--- src/rtl/cpu_run_pkg.sv ---
// Shared types for the CPU run controller: FSM state encoding and CPU opcode values.
// Latency: none (declarations only).
// Backpressure: not applicable.
package cpu_run_pkg;

   // Controller phases, in the order a normal run visits them
   typedef enum logic [2:0] {
      IDLE  = 3'd0,
      LOAD  = 3'd1,
      RESET = 3'd2,
      RUN   = 3'd3,
      DONE  = 3'd4
   } run_state_e;

   // Accumulator CPU opcodes
   localparam logic [2:0] HLT = 3'd0;
   localparam logic [2:0] SKZ = 3'd1;
   localparam logic [2:0] ADD = 3'd2;
   localparam logic [2:0] AND = 3'd3;
   localparam logic [2:0] XOR = 3'd4;
   localparam logic [2:0] LDA = 3'd5;
   localparam logic [2:0] STO = 3'd6;
   localparam logic [2:0] JMP = 3'd7;

endpackage

--- src/rtl/cpu_run_ctrl_if.sv ---
// Image-ROM read port plus CPU-memory write port seen by the run controller.
// Latency: ROM data returns one cycle after a read strobe.
// Backpressure: none; both ports accept one access per cycle.
interface cpu_run_ctrl_if #(
   parameter int ADDR_W = 5,
   parameter int DATA_W = 8
);
   import cpu_run_pkg::*;

   logic              rom_rd_en;
   logic [ADDR_W-1:0] rom_rd_addr;
   logic [DATA_W-1:0] rom_rd_data;
   logic              mem_we;
   logic [ADDR_W-1:0] mem_addr;
   logic [DATA_W-1:0] mem_wdata;

   // Controller side
   modport master (
      output rom_rd_en, rom_rd_addr, mem_we, mem_addr, mem_wdata,
      input  rom_rd_data
   );

   // ROM / memory side
   modport slave (
      input  rom_rd_en, rom_rd_addr, mem_we, mem_addr, mem_wdata,
      output rom_rd_data
   );

endinterface

--- src/rtl/cpu_run_loader.sv ---
// Copies the whole image ROM into CPU memory, one word per cycle.
// Latency: 2**ADDR_W+1 cycles from start_i to the last write; load_done_o is high with that write.
// Backpressure: none; a synchronous reset aborts the copy and suppresses further writes.
module cpu_run_loader #(
   parameter int ADDR_W = 5,
   parameter int DATA_W = 8
) (
   input  logic              clock,
   input  logic              rst,
   input  logic              start_i,
   output logic              load_done_o,
   cpu_run_ctrl_if.master    bus
);
   import cpu_run_pkg::*;

   localparam logic [ADDR_W-1:0] LAST_ADDR = '1;
   localparam logic [DATA_W-1:0] ZERO_WORD = '0;

   logic              rd_en_q, rd_en_d;
   logic [ADDR_W-1:0] rd_addr_q, rd_addr_d;
   logic              we_q;
   logic [ADDR_W-1:0] waddr_q;

   // Read sequencer: walk addresses 0..LAST, wrapping back to 0 after the last read
   always_comb begin
      rd_en_d   = rd_en_q;
      rd_addr_d = rd_addr_q;
      if (start_i) begin
         rd_en_d   = 1'b1;
         rd_addr_d = '0;
      end else if (rd_en_q) begin
         rd_addr_d = rd_addr_q + ADDR_W'(1);
         if (rd_addr_q == LAST_ADDR) begin
            rd_en_d = 1'b0;
         end
      end
   end

   // Read strobe/address registers and the one-cycle delayed write stage
   always_ff @(posedge clock) begin
      if (rst) begin
         rd_en_q   <= 1'b0;
         rd_addr_q <= '0;
         we_q      <= 1'b0;
         waddr_q   <= '0;
      end else begin
         rd_en_q   <= rd_en_d;
         rd_addr_q <= rd_addr_d;
         we_q      <= rd_en_q;
         waddr_q   <= rd_addr_q;
      end
   end

   assign bus.rom_rd_en   = rd_en_q;
   assign bus.rom_rd_addr = rd_addr_q;
   assign bus.mem_we      = we_q;
   assign bus.mem_addr    = waddr_q;
   // ROM data arrives in the write cycle itself, so it is forwarded straight through
   assign bus.mem_wdata   = we_q ? bus.rom_rd_data : ZERO_WORD;
   assign load_done_o     = we_q && (waddr_q == LAST_ADDR);

endmodule

--- src/rtl/cpu_run_ctrl.sv ---
// Run controller: load image, hold CPU in reset, run, then report halt PC pass/fail or timeout.
// Latency: LOAD 2**ADDR_W+1 cycles, RESET RST_CYCLES cycles, RUN until halt edge or timeout.
// Backpressure: start is ignored while busy; optional CPU_TRACE_EN adds an opcode-change counter.
module cpu_run_ctrl
   import cpu_run_pkg::*;
#(
   parameter int          ADDR_W     = 5,
   parameter int          DATA_W     = 8,
   parameter int          TMO_W      = 16,
   parameter int unsigned RST_CYCLES = 2
) (
   input  logic              clock,
   input  logic              rst,
   input  logic              start,
   input  logic [ADDR_W-1:0] expected_pc,
   input  logic [TMO_W-1:0]  timeout_limit,
   cpu_run_ctrl_if.master    mem_bus,
   output logic              cpu_rst_,
   input  logic              cpu_halt,
   input  logic [ADDR_W-1:0] cpu_pc,
   output logic              busy,
   output logic              done,
   output logic              pass,
   output logic              timeout,
   output logic [ADDR_W-1:0] halt_pc,
   output logic [TMO_W-1:0]  cycle_count
`ifdef CPU_TRACE_EN
   ,
   input  logic [2:0]        cpu_opcode,
   output logic [TMO_W-1:0]  instr_count
`endif
);

   localparam int RC_W = (RST_CYCLES > 1) ? $clog2(RST_CYCLES) : 1;
   localparam logic [RC_W-1:0] RST_LAST = RC_W'(RST_CYCLES - 1);

   run_state_e        state_q, state_d;
   logic [RC_W-1:0]   rst_cnt_q, rst_cnt_d;
   logic [ADDR_W-1:0] exp_pc_q, exp_pc_d;
   logic [TMO_W-1:0]  tmo_lim_q, tmo_lim_d;
   logic              pass_q, pass_d;
   logic              timeout_q, timeout_d;
   logic [ADDR_W-1:0] halt_pc_q, halt_pc_d;
   logic [TMO_W-1:0]  cycle_cnt_q, cycle_cnt_d;
   logic              halt_prev_q;
   logic              halt_rise;
   logic              start_load;
   logic              load_done;

   cpu_run_loader #(
      .ADDR_W (ADDR_W),
      .DATA_W (DATA_W)
   ) u_loader (
      .clock       (clock),
      .rst         (rst),
      .start_i     (start_load),
      .load_done_o (load_done),
      .bus         (mem_bus)
   );

   // Previous halt level is forced high outside RUN so a halt already
   // asserted on the first RUN cycle never looks like a rising edge.
   assign halt_rise = cpu_halt && !halt_prev_q;

   // Next-state and result update; halt takes priority over timeout
   always_comb begin
      state_d     = state_q;
      rst_cnt_d   = rst_cnt_q;
      exp_pc_d    = exp_pc_q;
      tmo_lim_d   = tmo_lim_q;
      pass_d      = pass_q;
      timeout_d   = timeout_q;
      halt_pc_d   = halt_pc_q;
      cycle_cnt_d = cycle_cnt_q;
      start_load  = 1'b0;
      case (state_q)
         IDLE, DONE: begin
            if (start) begin
               state_d     = LOAD;
               start_load  = 1'b1;
               exp_pc_d    = expected_pc;
               tmo_lim_d   = timeout_limit;
               pass_d      = 1'b0;
               timeout_d   = 1'b0;
               halt_pc_d   = '0;
               cycle_cnt_d = '0;
            end
         end
         LOAD: begin
            if (load_done) begin
               state_d   = RESET;
               rst_cnt_d = '0;
            end
         end
         RESET: begin
            if (rst_cnt_q == RST_LAST) begin
               state_d = RUN;
            end else begin
               rst_cnt_d = rst_cnt_q + RC_W'(1);
            end
         end
         RUN: begin
            if (cycle_cnt_q != '1) begin
               cycle_cnt_d = cycle_cnt_q + TMO_W'(1);
            end
            if (halt_rise) begin
               state_d   = DONE;
               halt_pc_d = cpu_pc;
               pass_d    = (cpu_pc == exp_pc_q);
               timeout_d = 1'b0;
            end else if ((tmo_lim_q != '0) && (cycle_cnt_q == tmo_lim_q - TMO_W'(1))) begin
               state_d   = DONE;
               timeout_d = 1'b1;
               pass_d    = 1'b0;
            end
         end
         default: begin
            state_d = IDLE;
         end
      endcase
   end

   // State, sampled run settings and result registers
   always_ff @(posedge clock) begin
      if (rst) begin
         state_q     <= IDLE;
         rst_cnt_q   <= '0;
         exp_pc_q    <= '0;
         tmo_lim_q   <= '0;
         pass_q      <= 1'b0;
         timeout_q   <= 1'b0;
         halt_pc_q   <= '0;
         cycle_cnt_q <= '0;
         halt_prev_q <= 1'b1;
      end else begin
         state_q     <= state_d;
         rst_cnt_q   <= rst_cnt_d;
         exp_pc_q    <= exp_pc_d;
         tmo_lim_q   <= tmo_lim_d;
         pass_q      <= pass_d;
         timeout_q   <= timeout_d;
         halt_pc_q   <= halt_pc_d;
         cycle_cnt_q <= cycle_cnt_d;
         halt_prev_q <= (state_q == RUN) ? cpu_halt : 1'b1;
      end
   end

   // CPU is released only while running and kept released in DONE for inspection
   assign cpu_rst_    = (state_q == RUN) || (state_q == DONE);
   assign busy        = (state_q == LOAD) || (state_q == RESET) || (state_q == RUN);
   assign done        = (state_q == DONE);
   assign pass        = pass_q;
   assign timeout     = timeout_q;
   assign halt_pc     = halt_pc_q;
   assign cycle_count = cycle_cnt_q;

`ifdef CPU_TRACE_EN
   logic [2:0]       opcode_prev_q;
   logic [TMO_W-1:0] instr_cnt_q;

   // Count opcode changes during RUN as a proxy for executed instructions
   always_ff @(posedge clock) begin
      if (rst) begin
         opcode_prev_q <= HLT;
         instr_cnt_q   <= '0;
      end else begin
         opcode_prev_q <= cpu_opcode;
         if (start_load) begin
            instr_cnt_q <= '0;
         end else if ((state_q == RUN) && (cpu_opcode != opcode_prev_q) && (instr_cnt_q != '1)) begin
            instr_cnt_q <= instr_cnt_q + TMO_W'(1);
         end
      end
   end

   assign instr_count = instr_cnt_q;
`endif

endmodule
--- src/flat_wrapper.sv ---
// flat-port wrapper written by rule: the top's interface ports become plain ports
module cpu_run_ctrl_flat import cpu_run_pkg::*;
#(
   parameter int          ADDR_W     = 5,
   parameter int          DATA_W     = 8,
   parameter int          TMO_W      = 16,
   parameter int unsigned RST_CYCLES = 2
)
  (clock, rst, start, expected_pc, timeout_limit, cpu_rst_, cpu_halt, cpu_pc, busy, done, pass, timeout, halt_pc, cycle_count, mem_bus_rom_rd_en, mem_bus_rom_rd_addr, mem_bus_mem_we, mem_bus_mem_addr, mem_bus_mem_wdata, mem_bus_rom_rd_data);
  cpu_run_ctrl_if #(.ADDR_W(ADDR_W), .DATA_W(DATA_W)) mem_bus_i ();
  input  logic clock;
  input  logic rst;
  input  logic start;
  input  logic [ADDR_W-1:0] expected_pc;
  input  logic [TMO_W-1:0] timeout_limit;
  output logic cpu_rst_;
  input  logic cpu_halt;
  input  logic [ADDR_W-1:0] cpu_pc;
  output logic busy;
  output logic done;
  output logic pass;
  output logic timeout;
  output logic [ADDR_W-1:0] halt_pc;
  output logic [TMO_W-1:0] cycle_count;
  output wire logic [$bits(mem_bus_i.rom_rd_en)-1:0] mem_bus_rom_rd_en;
  output wire logic [$bits(mem_bus_i.rom_rd_addr)-1:0] mem_bus_rom_rd_addr;
  output wire logic [$bits(mem_bus_i.mem_we)-1:0] mem_bus_mem_we;
  output wire logic [$bits(mem_bus_i.mem_addr)-1:0] mem_bus_mem_addr;
  output wire logic [$bits(mem_bus_i.mem_wdata)-1:0] mem_bus_mem_wdata;
  input wire logic [$bits(mem_bus_i.rom_rd_data)-1:0] mem_bus_rom_rd_data;
  assign mem_bus_rom_rd_en = mem_bus_i.rom_rd_en;
  assign mem_bus_rom_rd_addr = mem_bus_i.rom_rd_addr;
  assign mem_bus_mem_we = mem_bus_i.mem_we;
  assign mem_bus_mem_addr = mem_bus_i.mem_addr;
  assign mem_bus_mem_wdata = mem_bus_i.mem_wdata;
  assign mem_bus_i.rom_rd_data = mem_bus_rom_rd_data;
  cpu_run_ctrl #(.ADDR_W(ADDR_W), .DATA_W(DATA_W), .TMO_W(TMO_W), .RST_CYCLES(RST_CYCLES)) u_core (.clock(clock), .rst(rst), .start(start), .expected_pc(expected_pc), .timeout_limit(timeout_limit), .mem_bus(mem_bus_i), .cpu_rst_(cpu_rst_), .cpu_halt(cpu_halt), .cpu_pc(cpu_pc), .busy(busy), .done(done), .pass(pass), .timeout(timeout), .halt_pc(halt_pc), .cycle_count(cycle_count));
endmodule
--- config.mk ---
export PLATFORM = ihp-sg13g2
export DESIGN_NAME = cpu_run_ctrl_flat
export DESIGN_NICKNAME = d
export VERILOG_FILES = /design/src/rtl/cpu_run_pkg.sv /design/src/rtl/cpu_run_ctrl_if.sv /design/src/rtl/cpu_run_loader.sv /design/src/rtl/cpu_run_ctrl.sv /design/src/flat_wrapper.sv
export SDC_FILE = /design/constraint.sdc
export NUM_CORES = 1
export LEC_CHECK = 0
export ABC_AREA = 1
export BUFFER_PORTS_ARGS = -buffer_cell sg13g2_buf_4
export CORE_MARGIN = 22
export CORE_UTILIZATION = 55
export CTS_CLUSTER_SIZE = 7
export DETAILED_ROUTE_END_ITERATION = 10
export GPL_TIMING_DRIVEN = 0
export HOLD_SLACK_MARGIN = 0.1
export PLACE_DENSITY = 0.81
export SLEW_MARGIN = 15
export SYNTH_ARGS = -nofsm -noshare
export SYNTH_HDL_FRONTEND = slang
export SYNTH_SLANG_ARGS = --single-unit
export TNS_END_PERCENT = 20
--- constraint.sdc ---
create_clock -name clock -period 4.5 [get_ports clock]
set_input_delay 0.675 -clock clock [delete_from_list [all_inputs] [get_ports clock]]
set_output_delay 0.675 -clock clock [all_outputs]
set_load 0.01 [all_outputs]
---- After elaboration in Yosys (flattened, before gate mapping) ----
Cells that the tools add are included.
word-level totals
  register bits after elaboration ......... 61
  input port bits ......................... 38
  output and inout port bits .............. 46
  word-level logic and storage cells ...... 81
operators by class
  add/sub/neg operators ................... 4
  eq/ne operators ......................... 15
  multiplexer cells ....................... 28
  bitwise gates (word level) .............. 1
  reduce and logical (&&, ||, !) cells .... 20
operators with widths
  operator                                                                 count
  16-bit two-way mux                                                       2
  16-bit case mux with 2 select lines                                      1
  16-bit by 1-bit adder with 16-bit output, second input constant          1
  16-bit == test                                                           1
  16-bit inequality test, second input constant                            1
  16-bit nonzero test                                                      1
  16-bit by 1-bit subtractor with 16-bit output, second input constant     1
  3-bit two-way mux                                                        5
  1-bit two-way mux                                                        12
  3-bit case mux with 4 select lines                                       1
  5-bit == test, second input constant                                     2
  5-bit two-way mux                                                        2
  5-bit case mux with 2 select lines                                       1
  3-bit AND reduction                                                      3
  8-bit two-way mux                                                        1
  2-bit by 1-bit inequality test with 1-bit output, second input constant  4
  3-bit by 2-bit == test with 1-bit output, second input constant          2
  1-bit case mux with 2 select lines                                       3
  2-bit OR reduction                                                       3
  5-bit by 1-bit adder with 5-bit output, second input constant            1
  5-bit == test                                                            1
  2-bit AND reduction                                                      2
  4-bit AND reduction                                                      1
  2-bit nonzero test                                                       2
  other kinds (10)                                                         14

---- Depth between registers and ports, before layout ----
Gate-level depths: netlist of the first run.
  depth in word-level cells ............... 6
  depth in mapped cells ................... 20

---- Hierarchy ----
From an unflattened synthesis of the first run, not the netlist that was laid out.
second synthesis, totals
  cells, all modules ...................... 427
  area total of the unflattened synthesis .. 6,116.3 µm²
by module, submodules not included
  module          times used  cells an instance  area each (µm²)  seq. area each (µm²)
  cpu_run_ctrl    1           360                5,074.8          2,400.5
  cpu_run_loader  1           67                 1,041.5          587.9

---- Worst setup path before layout of the first run ----
No wires, ideal clock.
  path kind ............................... flip-flop to flip-flop
  start ................................... reg u_core.cycle_cnt_q[0], in the netlist u_core.cycle_count[0]
  end ..................................... reg u_core.cycle_cnt_q[9], in the netlist u_core.cycle_count[9]
  setup time .............................. 117 ps
  arrival time ............................ 1,726 ps
  data required time ...................... 4,383 ps
  setup slack ............................. 2,657 ps
  cell stages (with the launch flop) ...... 18
  period minus slack after synthesis ...... 1,843 ps
  cell sequence ........................... dfrbpq_1 > nand3_1 > nor2_2 > nand2_2 > nor2_2 > nand2_2 > nor2_2 > nand2_2 > nor4_2 > nand2_2 > nor2_2 > nand2_2 > o21ai_1 > nand2_2 > inv_4 > buf_8 > o21ai_1 > and3_1
on the way
  cells in the longest elaborated chain, start to end .. 3
  elaborated cells between the ends (all ways) .. 6
ends and longest elaborated chain
  element                                                                                 RTL line                                  text
  start, declared                                                                         cpu_run_ctrl.sv:44                        logic [TMO_W-1:0] cycle_cnt_q, cycle_cnt_d;
  start signal, assigned                                                                  cpu_run_ctrl.sv:143                       cycle_cnt_q <= cycle_cnt_d;
  16-bit by 1-bit adder with 16-bit output or 16-bit inequality test (tied branches)      cpu_run_ctrl.sv:104, cpu_run_ctrl.sv:103
  16-bit two-way mux or 2-bit by 1-bit inequality test with 1-bit output (tied branches)  n/a
  16-bit case mux with 2 select lines or 3-bit AND reduction (tied branches)              n/a
Several ways; a longest one is shown, not always the timed one. The select of a mux whose other input is x is not followed.
A chain may end at the register's enable or synchronous reset.

---- Final worst setup path of the first run ----
  start ................................... reg u_core.cycle_cnt_q[0], in the netlist u_core.cycle_count[0]
  end ..................................... reg u_core.cycle_cnt_q[0], in the netlist u_core.cycle_count[0]
The elaborated chain is that of the path after synthesis.

==> summary.md, run 1 <==
| Metric | Value |
|---|---|
| GRT Total Usage | 0.0841 |
| Std-Cell Rows | 27 |
| Nets | 637 |
| Total gr overflow | 0 |
| Power, Total | 1650 uW |
| Fillers | 488 |
| Logic pwr share | 0.234 |
| Fmax | 410 MHz |
| Setup violators final | 0 |
| Area delta synth->final | 35.0% |
| Die boundary width | 149 um |
| Sw Ratio | 0.245 |
| Clock share of power | 0.257 |
| Worst min path class | reg -> reg |
| Clock buffer depth | 2 |
| Final Critical Period | 2.44 ns |
| Seq pwr share | 0.509 |
| Avg Cell Area, Syn | 14.1 sq um |
| Initial Util | 0.565 |
| Post-Syn Area | roughly 6000 sq um |
| Share of cells above drive strength 1 | 0.197 |
| DR vias/cell | 5.27 |
| Yosys warns | 1 |
| #FFs+latches synth | 61 |
| Worst IR drop on VDD | 2.73 mV |
| WL/cell | between 20 and 25 um |
| CP Max Fanout | 8 |
| Clock Latency Late Sink | 0.33 ns |
| Setup CP Type | reg -> reg |
| Fin crit share | 0.542 |
| Endpoints failing hold | 0 |
| 1st-iter DRT viols | 195 |
| Max cap viols | 0 |
| Initial antenna violation count | 0 |
| Synth cell types | 30 |
| Clock sinks | 61 |
| Post-Syn Instances | 427 |
| I/O Pins | 84 |
| Worst rel slew slack | 0.829 |
| Worst hold margin | 0.296 ns |
| Max-fanout violation count | 1 |
| FF-to-FF setup slack | 2.06 ns |
| FF/Latch Area | ~3000 sq um |
| Postcts setup bufs | 0 |
| Data required, critical path | 4.70 ns |
| Status | complete, but fails checks |
| CTS Buf Count | 17 |
| Largest net degree at the start of global routing | 17 |
| Core Area | 10700 sq um |
| Root Driver | buf_4 |
| Failing checks | fanout limit |
| CTS tree | done |
| Routed via count | 3164 |
| Total Neg Setup Slack | 0 ns |
| Htree depth | 4 |
| Startpoint types | flop |
| Nature of the critical path endpoint | flop |
| DIE HEIGHT | 149 um |
| Hold buffer count at cts | 0 |
| Psw | a little over 400 uW |
| Cell internal pwr | about 1200 uW |
| GP Congestion | 0.609 |
| Footprint of the multi-input gates | 2570 sq um |
| Worst Path Arrival | 2.64 ns |
| Number of global-route vias before repair | 3196 |
| Drt total wl | 13.1 mm |
| Final core occ | 0.763 |
| Worst-path clk slew | 0.03 ns |
| Worst Skew | about 0.0042 ns |
| Residual DRC | 0 |
| Port buffer count | between 80 and 90 |
| Tapcells | 0 |
| Measured slew at the worst slew-check pin | 0.429 ns |
| Seq/Total Area, Yosys | 0.495 |
| Die area | 22100 sq um |
| Pwr dens | slightly above 200 nW/um^2 |
| DR pass1 iterations | 4 |
| Pins Over Slew Limit | 0 |
| Dpl hpwl | 10.7 mm |
| RSZ-0062 raised after global routing | no |
| Leak pwr | ~0.21 uW |
| Post-cts resize count | 0 |
| Number of antenna diodes | 0 |
| Post-detailed-route count of antenna-violating nets | 0 |
| First-pass GRT wire length | 20.5 mm |
==> synthesized netlist by cell type, drive strengths merged <==
| cell | number | area [sq um] |
|---|---|---|
| a21o | 1 | 12.7 |
| a21oi | 18 | 163 |
| a221oi | 1 | 14.5 |
| a22oi | 7 | 75.9 |
| and3 | 2 | 25.4 |
| buf | 11 | 105 |
| dfrbpq | 61 | 2990 |
| inv | 66 | 365 |
| nand2 | 91 | 686 |
| nand2b | 6 | 54.4 |
| nand3 | 32 | 290 |
| nand3b | 1 | 12.7 |
| nand4 | 5 | 54.4 |
| nor2 | 45 | 345 |
| nor2b | 8 | 72.6 |
| nor3 | 18 | 178 |
| nor4 | 2 | 32.7 |
| o21ai | 34 | 308 |
| or2 | 1 | 9.07 |
| tiehi | 1 | 7.26 |
| xnor2 | 14 | 203 |
| xor2 | 2 | 29.0 |
==> power groups by stage <==
stage	Sequential [uW]	Clock [uW]	Combinational, uW
6_report	841	425	388
2_1_floorplan	842	0	259
4_1_cts	841	431	387
3_3_place_gp	845	0	361
5_1_grt	845	456	432
3_5_place_dp	848	0	384
==> placed cells by master (no fill, tap or decap), drive strengths merged, types with 8 or more instances in the layout <==
cell / count
o21ai: 34
nor2: 45
inv: 69
nand2: 91
tiehi: 61
nor3: 18
a21oi: 18
dfrbpq: 61
buf: 121
nor2b: 8
nand3: 32
xnor2: 14
==> per-stage QoR <==
step	setup slack, ns	instances	area (sq um)
final	2.06	600	8150
after global routing	1.80	600	8150
after CTS	2.08	600	8150
after detailed placement	2.12	580	7740
after global placement	2.38	569	7660
after floorplan	2.66	487	6470
==> worst max-delay path: stages (launching register included) <==
cell and delay (ns):
dfrbpq_1 0.25, nand3_1 0.16, nor2_2 0.10, nand2_2 0.08
nor2_2 0.11, nand2_2 0.08, nor2_2 0.09, nand2_2 0.10
nor4_2 0.15, nand2_2 0.09, nor2_2 0.08, nand2_2 0.07
o21ai_1 0.20, nand2_2 0.10, buf_1 0.18, inv_4 0.06
buf_8 0.08, buf_1 0.16, o21ai_1 0.09, a21oi_1 0.07
==> sequential cells by signal, summed over array words and instances, names as in the netlist, 3 cells and up <==
register and cells:
u_core.cycle_count 16, u_core.exp_pc_q 5, u_core.halt_pc 5, u_core.state_q 3, u_core.tmo_lim_q 16, u_core.u_loader.bus.mem_addr 5, u_core.u_loader.bus.rom_rd_addr 5
==> logic make-up (layout without fill, tap and decap cells) <==
kind of cell,count (synthesis),after routing,share of synthesized area
buffers and inverters,77,190,0.0779
flip-flops,61,61,0.495
other,1,61,0.00120
AO/OA/AOI/OAI,61,61,0.0953
XOR/XNOR,16,16,0.0385
AND/OR/NAND/NOR,211,211,0.292
==> per-layer routing <==
layer	track usage	routed length [um]	vias up
Metal3	0.134	5860	86
Metal5	0	8	-
Metal1	-	-	1700
Metal2	0.212	6820	1376
Metal4	0.000424	393	2
==> final cells by class <==
| cell class | count | area share |
|---|---|---|
| sequential | 61 | 0.367 |
| multi-input combinational | 288 | 0.315 |
| timing repair buffer | 93 | 0.156 |
| tie | 61 | 0.0543 |
| clock buffer | 17 | 0.0481 |
| inverter | 66 | 0.0448 |
| buffer | 11 | 0.0129 |
| clock inverter | 3 | 0.00200 |
==> worst paths after layout <==
kind,from,to,cells past startpoint
max,u_core.cycle_count[0]$_SDFFE_PP0P_,u_core.cycle_count[0]$_SDFFE_PP0P_,19
min,u_core.timeout$_SDFFE_PP0P_,u_core.timeout$_SDFFE_PP0P_,2
max reg2reg,u_core.cycle_count[0]$_SDFFE_PP0P_,u_core.cycle_count[0]$_SDFFE_PP0P_,19
min reg2reg,u_core.timeout$_SDFFE_PP0P_,u_core.timeout$_SDFFE_PP0P_,2
(Power assumes the default switching activity.)
==> run 2: changes to the inputs <==
- ABC_AREA: 1 -> 0
- CORE_UTILIZATION: 55 -> 50
- PLACE_DENSITY: 0.81 -> 0.78
- clock period: 4.5 -> 1.95 ns (I/O delays scaled with it)
==> run 2 against run 1 <==
Sequential power rose by 110%. The flow still finishes with violations (fanout limit). Clock-buffer cell count stayed put. Clock power up 130%. Setup slack worse by 1.9 ns. Final cell count decreased by 5.2%. Largest power group unchanged. Worst hold slack worse by 0.17 ns. Synthesized cell count fell by 9.1%.
==> summary.md, run 2 <==
| Metric | Value |
|---|---|
| WL Metal2 | 7.54 mm |
| Setup CP Type | reg -> reg |
| I/O Pins | 84 |
| Worst Skew | around 0.0031 ns |
| Most common cell in the synthesized netlist | nand2_1 |
| Leading area contributor after synthesis | dfrbpq_1 |
| Worst hold margin | 0.129 ns |
| GP Congestion | about 0.52 |
| Most frequent cells in the layout | 83 x buf_4, 64 x nand2_1, 61 x dfrbpq_1, 61 x tiehi, 49 x a21oi_1 |
| Htree depth | 4 |
| Root Driver | buf_4 |
| Port buffer count | 82 |
| Psw | just under 500 uW |
| CP Max Fanout | 8 |
| Metal3 wire length | 5.44 mm |
| Worst Path Arrival | 1.96 ns |
| Worst IR drop on VDD | 3.33 mV |
| Clock share of power | 0.328 |
| Area post-placement | 7840 sq um |
| Largest net degree at the start of global routing | 17 |
| Initial antenna violation count | 0 |
| Leak pwr | 0.286 uW |
| Hold buffer count at cts | 0 |
| Routed wl Metal4 | between 400 and 500 um |
| CTS Buf Count | 17 |
| Max-fanout violation count | 1 |
| DR vias/cell | 5.60 |
| Tapcells | 0 |
| Synth top area share | 0.491 |
| Die area | 23800 sq um |
| Final Critical Period | ~1.7 ns |
| Failing checks | fanout limit |
| Share of cells above drive strength 1 | 0.185 |
| Number of antenna diodes | 0 |
| Post-Syn Instances | 388 |
| Power, Total | a little under 3000 uW |
| Fin crit share | 0.895 |
| DR pass1 iterations | 4 |
| Post-Syn Area | 6080 sq um |
| Nature of the critical path endpoint | flop |
| DIE HEIGHT | 154 um |
| Sw Ratio | 0.167 |
| Setup violators final | 0 |
| Die boundary width | 154 um |
| Measured slew at the worst slew-check pin | between 0.2 and 0.3 ns |
| Area delta synth->final | 35.7% |
| Dominant synthesized flop cell | dfrbpq_1 |
| Residual DRC | 0 |
| Seq/Total Area, Yosys | 0.491 |
| Clock buffer depth | 2 |
| Pins Over Slew Limit | 0 |
| Initial Util | 0.505 |
| Max cap viols | 0 |
| Clock Latency Late Sink | approximately 0.33 ns |
| Std-Cell Rows | 29 |
| Post-detailed-route count of antenna-violating nets | 0 |
| Worst-path clk slew | around 0.030 ns |
| Clock sinks | 61 |
| Seq pwr share | 0.592 |
| Nets | 606 |
| Data required, critical path | around 2.2 ns |
| Placed cells | between 500 and 600 |
| Core Area | around 12000 sq um |
| Routed via count | 3189 |
| Total Neg Setup Slack | 0 ns |
| RSZ-0062 raised after global routing | no |
| Post-synth top cells | 64 x nand2_1, 61 x dfrbpq_1, 49 x a21oi_1, 31 x nor2_1, 20 x o21ai_1 |
| Worst min path class | in -> reg |
| 1st-iter DRT viols | 159 |
| Most common cell after layout, fill and taps aside | buf_4 |
| Cell internal pwr | 2460 uW |
| Largest cells by area after synthesis | dfrbpq_1 49%, nand2_1 7.6%, a21oi_1 7.3% |
| #FFs+latches synth | 61 |
| CTS tree | done |
| Final instance count without filler cells | roughly 570 |
| Logic pwr share | 0.080 |
| Number of global-route vias before repair | approximately 3300 |
| Endpoints failing hold | 0 |
| Total gr overflow | 0 |
| Post-cts resize count | 0 |
| GRT Total Usage | 0.0801 |
| Fmax | 573 MHz |
| First-pass GRT wire length | around 21 mm |
| Avg Cell Area, Syn | 15.7 sq um |
| Yosys warns | 1 |
| WL/cell | 23.6 um |
| Pwr dens | 358 nW/um^2 |
| Startpoint types | flop |
| Worst rel slew slack | 0.900 |
| Final instance area | 8260 sq um |
| Drt total wl | 13.5 mm |
| Synth cell types | 31 |
| Dpl hpwl | between 10 and 15 mm |
| Status | complete, but fails checks |
run 2: cell types whose count changed after synthesis, moves of 15 or more:
cell and delta:
nand3_1 -21, nand2_1 -20, a21oi_1 +31, xor2_1 +15
inv_1 -53
run 2: metrics by stage:
stage | util | setup slack (ns)
after global placement | 0.640 | 0.270
after detailed placement | 0.651 | 0.185
after global routing | 0.685 | 0.0685
after floorplan | - | 0.467
final | 0.685 | 0.204
after CTS | 0.685 | 0.163
run 2: what timing repair did:
action | in CTS | in global routing
hold endpoints to repair | 0 | 0
endpoints found under the setup margin | 0 | 1
setup buffers | 0 | 1
run 2: critical path, stage by stage (launching register included):
cell	delay, ns
dfrbpq_1	0.19
buf_1	0.16
and4_2	0.24
nand4_1	0.25
nor2_2	0.17
nand4_1	0.21
o21ai_1	0.14
buf_2	0.12
nor3_1	0.04
a21o_1	0.11
run 2: per-layer routing:
metal | vias up | GRT usage | part of all wire
Metal1 | 1678 | - | -
Metal2 | 1437 | 0.217 | 0.56
Metal3 | 74 | 0.115 | 0.40
Metal4 | 0 | 0.000778 | 0.035
Metal5 | - | 0 | 0
run 2: power by group through the flow:
stage,Combinational [uW],Clock [uW],Sequential [uW]
floorplan,137,0,1760
global placement,218,0,1770
detailed placement,233,0,1770
CTS,234,988,1750
global route,261,1040,1750
finish,236,972,1750
run 2: layout make-up:
| class | count | area [sq um] |
|---|---|---|
| Fill cell | 600 | 3790 |
| Tie cell | 61 | 443 |
| Clock inverter | 3 | 16.3 |
| Clock buffer | 17 | 392 |
| Multi-Input combinational cell | 300 | 2920 |
| Buffer | 14 | 102 |
| Sequential cell | 61 | 2990 |
| Timing Repair Buffer | 101 | 1330 |
| Inverter | 12 | 65.3 |
run 2: worst paths after layout:
path,from,endpoint,slack (ns),cells after the start
worst min-delay path,timeout_limit[11],u_core.tmo_lim_q[11]$_SDFFE_PP0P_,0.13,3
worst max register to register,u_core.cycle_count[0]$_SDFFE_PP0P_,u_core.cycle_count[5]$_SDFFE_PP0P_,0.20,9
worst max-delay path,u_core.cycle_count[0]$_SDFFE_PP0P_,u_core.cycle_count[5]$_SDFFE_PP0P_,0.20,9
worst min register to register,u_core.timeout$_SDFFE_PP0P_,u_core.timeout$_SDFFE_PP0P_,0.30,2
run 2: logic make-up after synthesis:
family,synth area share
compound gates,0.122
xor+xnor,0.0668
buf+inv,0.0274
flops,0.491
mux,0.0179
other cells,0.00119
simple gates,0.274
==> run 3: changes to the inputs <==
- PLACE_DENSITY: 0.78 -> 0.75
- clock period: 1.95 -> 1.92 ns (I/O delays scaled with it)
==> run 3 against run 2 <==
The run still ends with fanout limit unresolved. Utilization up 0.14 points. Setup slack lost 0.076 ns. Clock-buffer cell count unchanged. Sequential power hardly changed. Highest routed layer is now Metal5.
==> summary.md, run 3 (synthesized netlist as in run 2, its figures left out) <==
| Metric | Value |
|---|---|
| Status | complete, but fails checks |
| Failing checks | fanout limit |
| Area delta synth->final | 36.0% |
| Worst IR drop on VDD | 6.45 mV |
| DR pass1 iterations | 4 |
| Fmax | 558 MHz |
| Number of antenna diodes | 0 |
| Routed via count | 3152 |
| CP max stage delay | 0.27 ns |
| CTS tree | done |
| CP cell instances | buf_1 > and4_2 > nand4_1 > nor2_2 > nand4_1 > o21ai_1 > buf_2 > nor3_1 > a21o_1 |
| Fin crit share | 0.933 |
| Htree depth | 4 |
| RSZ-0062 raised after global routing | no |
| WL/cell | 24.4 um |
| Clock buffer depth | 2 |
| Min-delay src | timeout_limit[15] |
| Top routing layer in use | Metal5 |
| Port buffer count | 82 |
| Dpl hpwl | 11.5 mm |
| Nature of the critical path endpoint | flop |
| Worst min path class | in -> reg |
| Buf+Inv Stages, Crit Path | 2 |
| Leak pwr | 0.288 uW |
| Critical path origin | u_core.cycle_count[0]$_SDFFE_PP0P_ |
| Post-detailed-route count of antenna-violating nets | 0 |
| Pwr dens | 364 nW/um^2 |
| CP Max Fanout | 8 |
| Clock Latency Late Sink | 0.33 ns |
| Pins Over Slew Limit | 0 |
| Worst rel slew slack | 0.892 |
| Measured slew at the worst slew-check pin | 0.272 ns |
| Sw Ratio | 0.169 |
| Metal3 wire length | 5.44 mm |
| Startpoint types | flop |
| Cell internal pwr | 2500 uW |
| Core Area | 12000 sq um |
| Reg2reg start | u_core.cycle_count[0]$_SDFFE_PP0P_ |
| Max-fanout violation count | 1 |
| Die area | 23800 sq um |
| Nets | between 600 and 700 |
| Root Driver | buf_4 |
| Share of cells above drive strength 1 | 0.184 |
| Fillers | 598 |
| Routed wl Metal4 | between 400 and 500 um |
| Worst Skew | 0.00395 ns |
| Data required, critical path | 2.13 ns |
| Most common cell after layout, fill and taps aside | buf_4 |
| GP Congestion | 0.532 |
| Worst-path clk slew | 0.03 ns |
| Tapcells | 0 |
| DR vias/cell | around 5.5 |
| Seq pwr share | 0.591 |
| DIE HEIGHT | between 150 and 200 um |
| Initial antenna violation count | 0 |
| Power, Total | 3010 uW |
| GRT Total Usage | 0.0820 |
| I/O Pins | 84 |
| Std-Cell Rows | 29 |
| Clock sinks | 61 |
| Endpoints failing hold | 0 |
| Psw | 509 uW |
| Post-cts resize count | 0 |
| Number of global-route vias before repair | 3256 |
| Setup violators final | 0 |
| First-pass GRT wire length | 21.6 mm |
| Clock share of power | 0.328 |
| CTS Buf Count | 17 |
| Residual DRC | 0 |
| WL Metal2 | about 8.0 mm |
| Largest net degree at the start of global routing | 17 |
| Cell mode on critical path | nand4_1 |
| Logic pwr share | 0.081 |
| Most frequent cells in the layout | 83 x buf_4, 64 x nand2_1, 61 x dfrbpq_1, 61 x tiehi, 49 x a21oi_1 |
| 1st-iter DRT viols | 147 |
| Die boundary width | around 150 um |
| Drt total wl | 13.9 mm |
| CP top delay family | simple AND/OR/NAND/NOR gates |
| Max cap viols | 0 |
| Setup CP Type | reg -> reg |
| Final Critical Period | 1.79 ns |
| Total Neg Setup Slack | 0 ns |
| Worst Path Arrival | ~2 ns |
| Initial Util | 0.505 |
| Slowest-stage cell, CP | nand4_1 |
| Total gr overflow | 0 |
run 3: power groups by stage:
stage / clock network (uW) / registers, uW / logic, uW
2_1_floorplan: 0 / 1790 / 139
3_3_place_gp: 0 / 1790 / 223
3_5_place_dp: 0 / 1800 / 240
4_1_cts: 1010 / 1780 / 241
5_1_grt: 1060 / 1780 / 270
6_report: 988 / 1780 / 245
run 3: worst register-to-register path, delay by kind of cell, from the launching register on:
family                 cells  stage delay [ns]
and+or+nand+nor            5             0.95
buffers and inverters      2             0.29
AOI/OAI and AO/OA          2             0.27
DFF                        1             0.19
run 3: cell type report:
class / count / area [sq um] / share of cell area
Buffer: 14 / 102 / 0.0123
Tie cell: 61 / 443 / 0.0535
Sequential cell: 61 / 2990 / 0.361
Inverter: 12 / 65.3 / 0.00789
Clock buffer: 17 / 392 / 0.0474
Timing Repair Buffer: 102 / 1350 / 0.163
Multi-Input combinational cell: 300 / 2920 / 0.353
Clock inverter: 3 / 16.3 / 0.00197
run 3: path summary, 6_finish.rpt:
path	slack [ns]	cells after the start	to
hold / removal	0.13	3	u_core.tmo_lim_q[15]$_SDFFE_PP0P_
setup / recovery	0.13	9	u_core.cycle_count[5]$_SDFFE_PP0P_
hold reg to reg	0.30	2	u_core.timeout$_SDFFE_PP0P_
setup reg to reg	0.13	9	u_core.cycle_count[5]$_SDFFE_PP0P_
run 3: routing by layer:
metal,global-route usage,vias up
Metal1,-,1678
Metal2,0.222,1388
Metal3,0.118,83
Metal4,0.000973,3
Metal5,0,-
run 3: stage by stage:
step | area (sq um) | std cells | setup slack (ns) | utilization | hold slack (ns)
global placement | 7710 | 530 | 0.214 | 0.640 | 0.294
CTS | 8250 | 568 | 0.0878 | 0.685 | 0.109
finish | 8270 | 570 | 0.128 | 0.687 | 0.130
detailed placement | 7840 | 548 | 0.101 | 0.651 | 0.295
floorplan | 6520 | 448 | 0.437 | - | 0.287
global route | 8270 | 570 | 0.00383 | 0.687 | 0.105
run 3: what timing repair did:
| action | in CTS | in global routing |
|---|---|---|
| hold buffers | 0 | 1 |
| setup endpoints to repair | 0 | 3 |
| setup buffers | 0 | 1 |
| hold endpoints to repair | 0 | 1 |
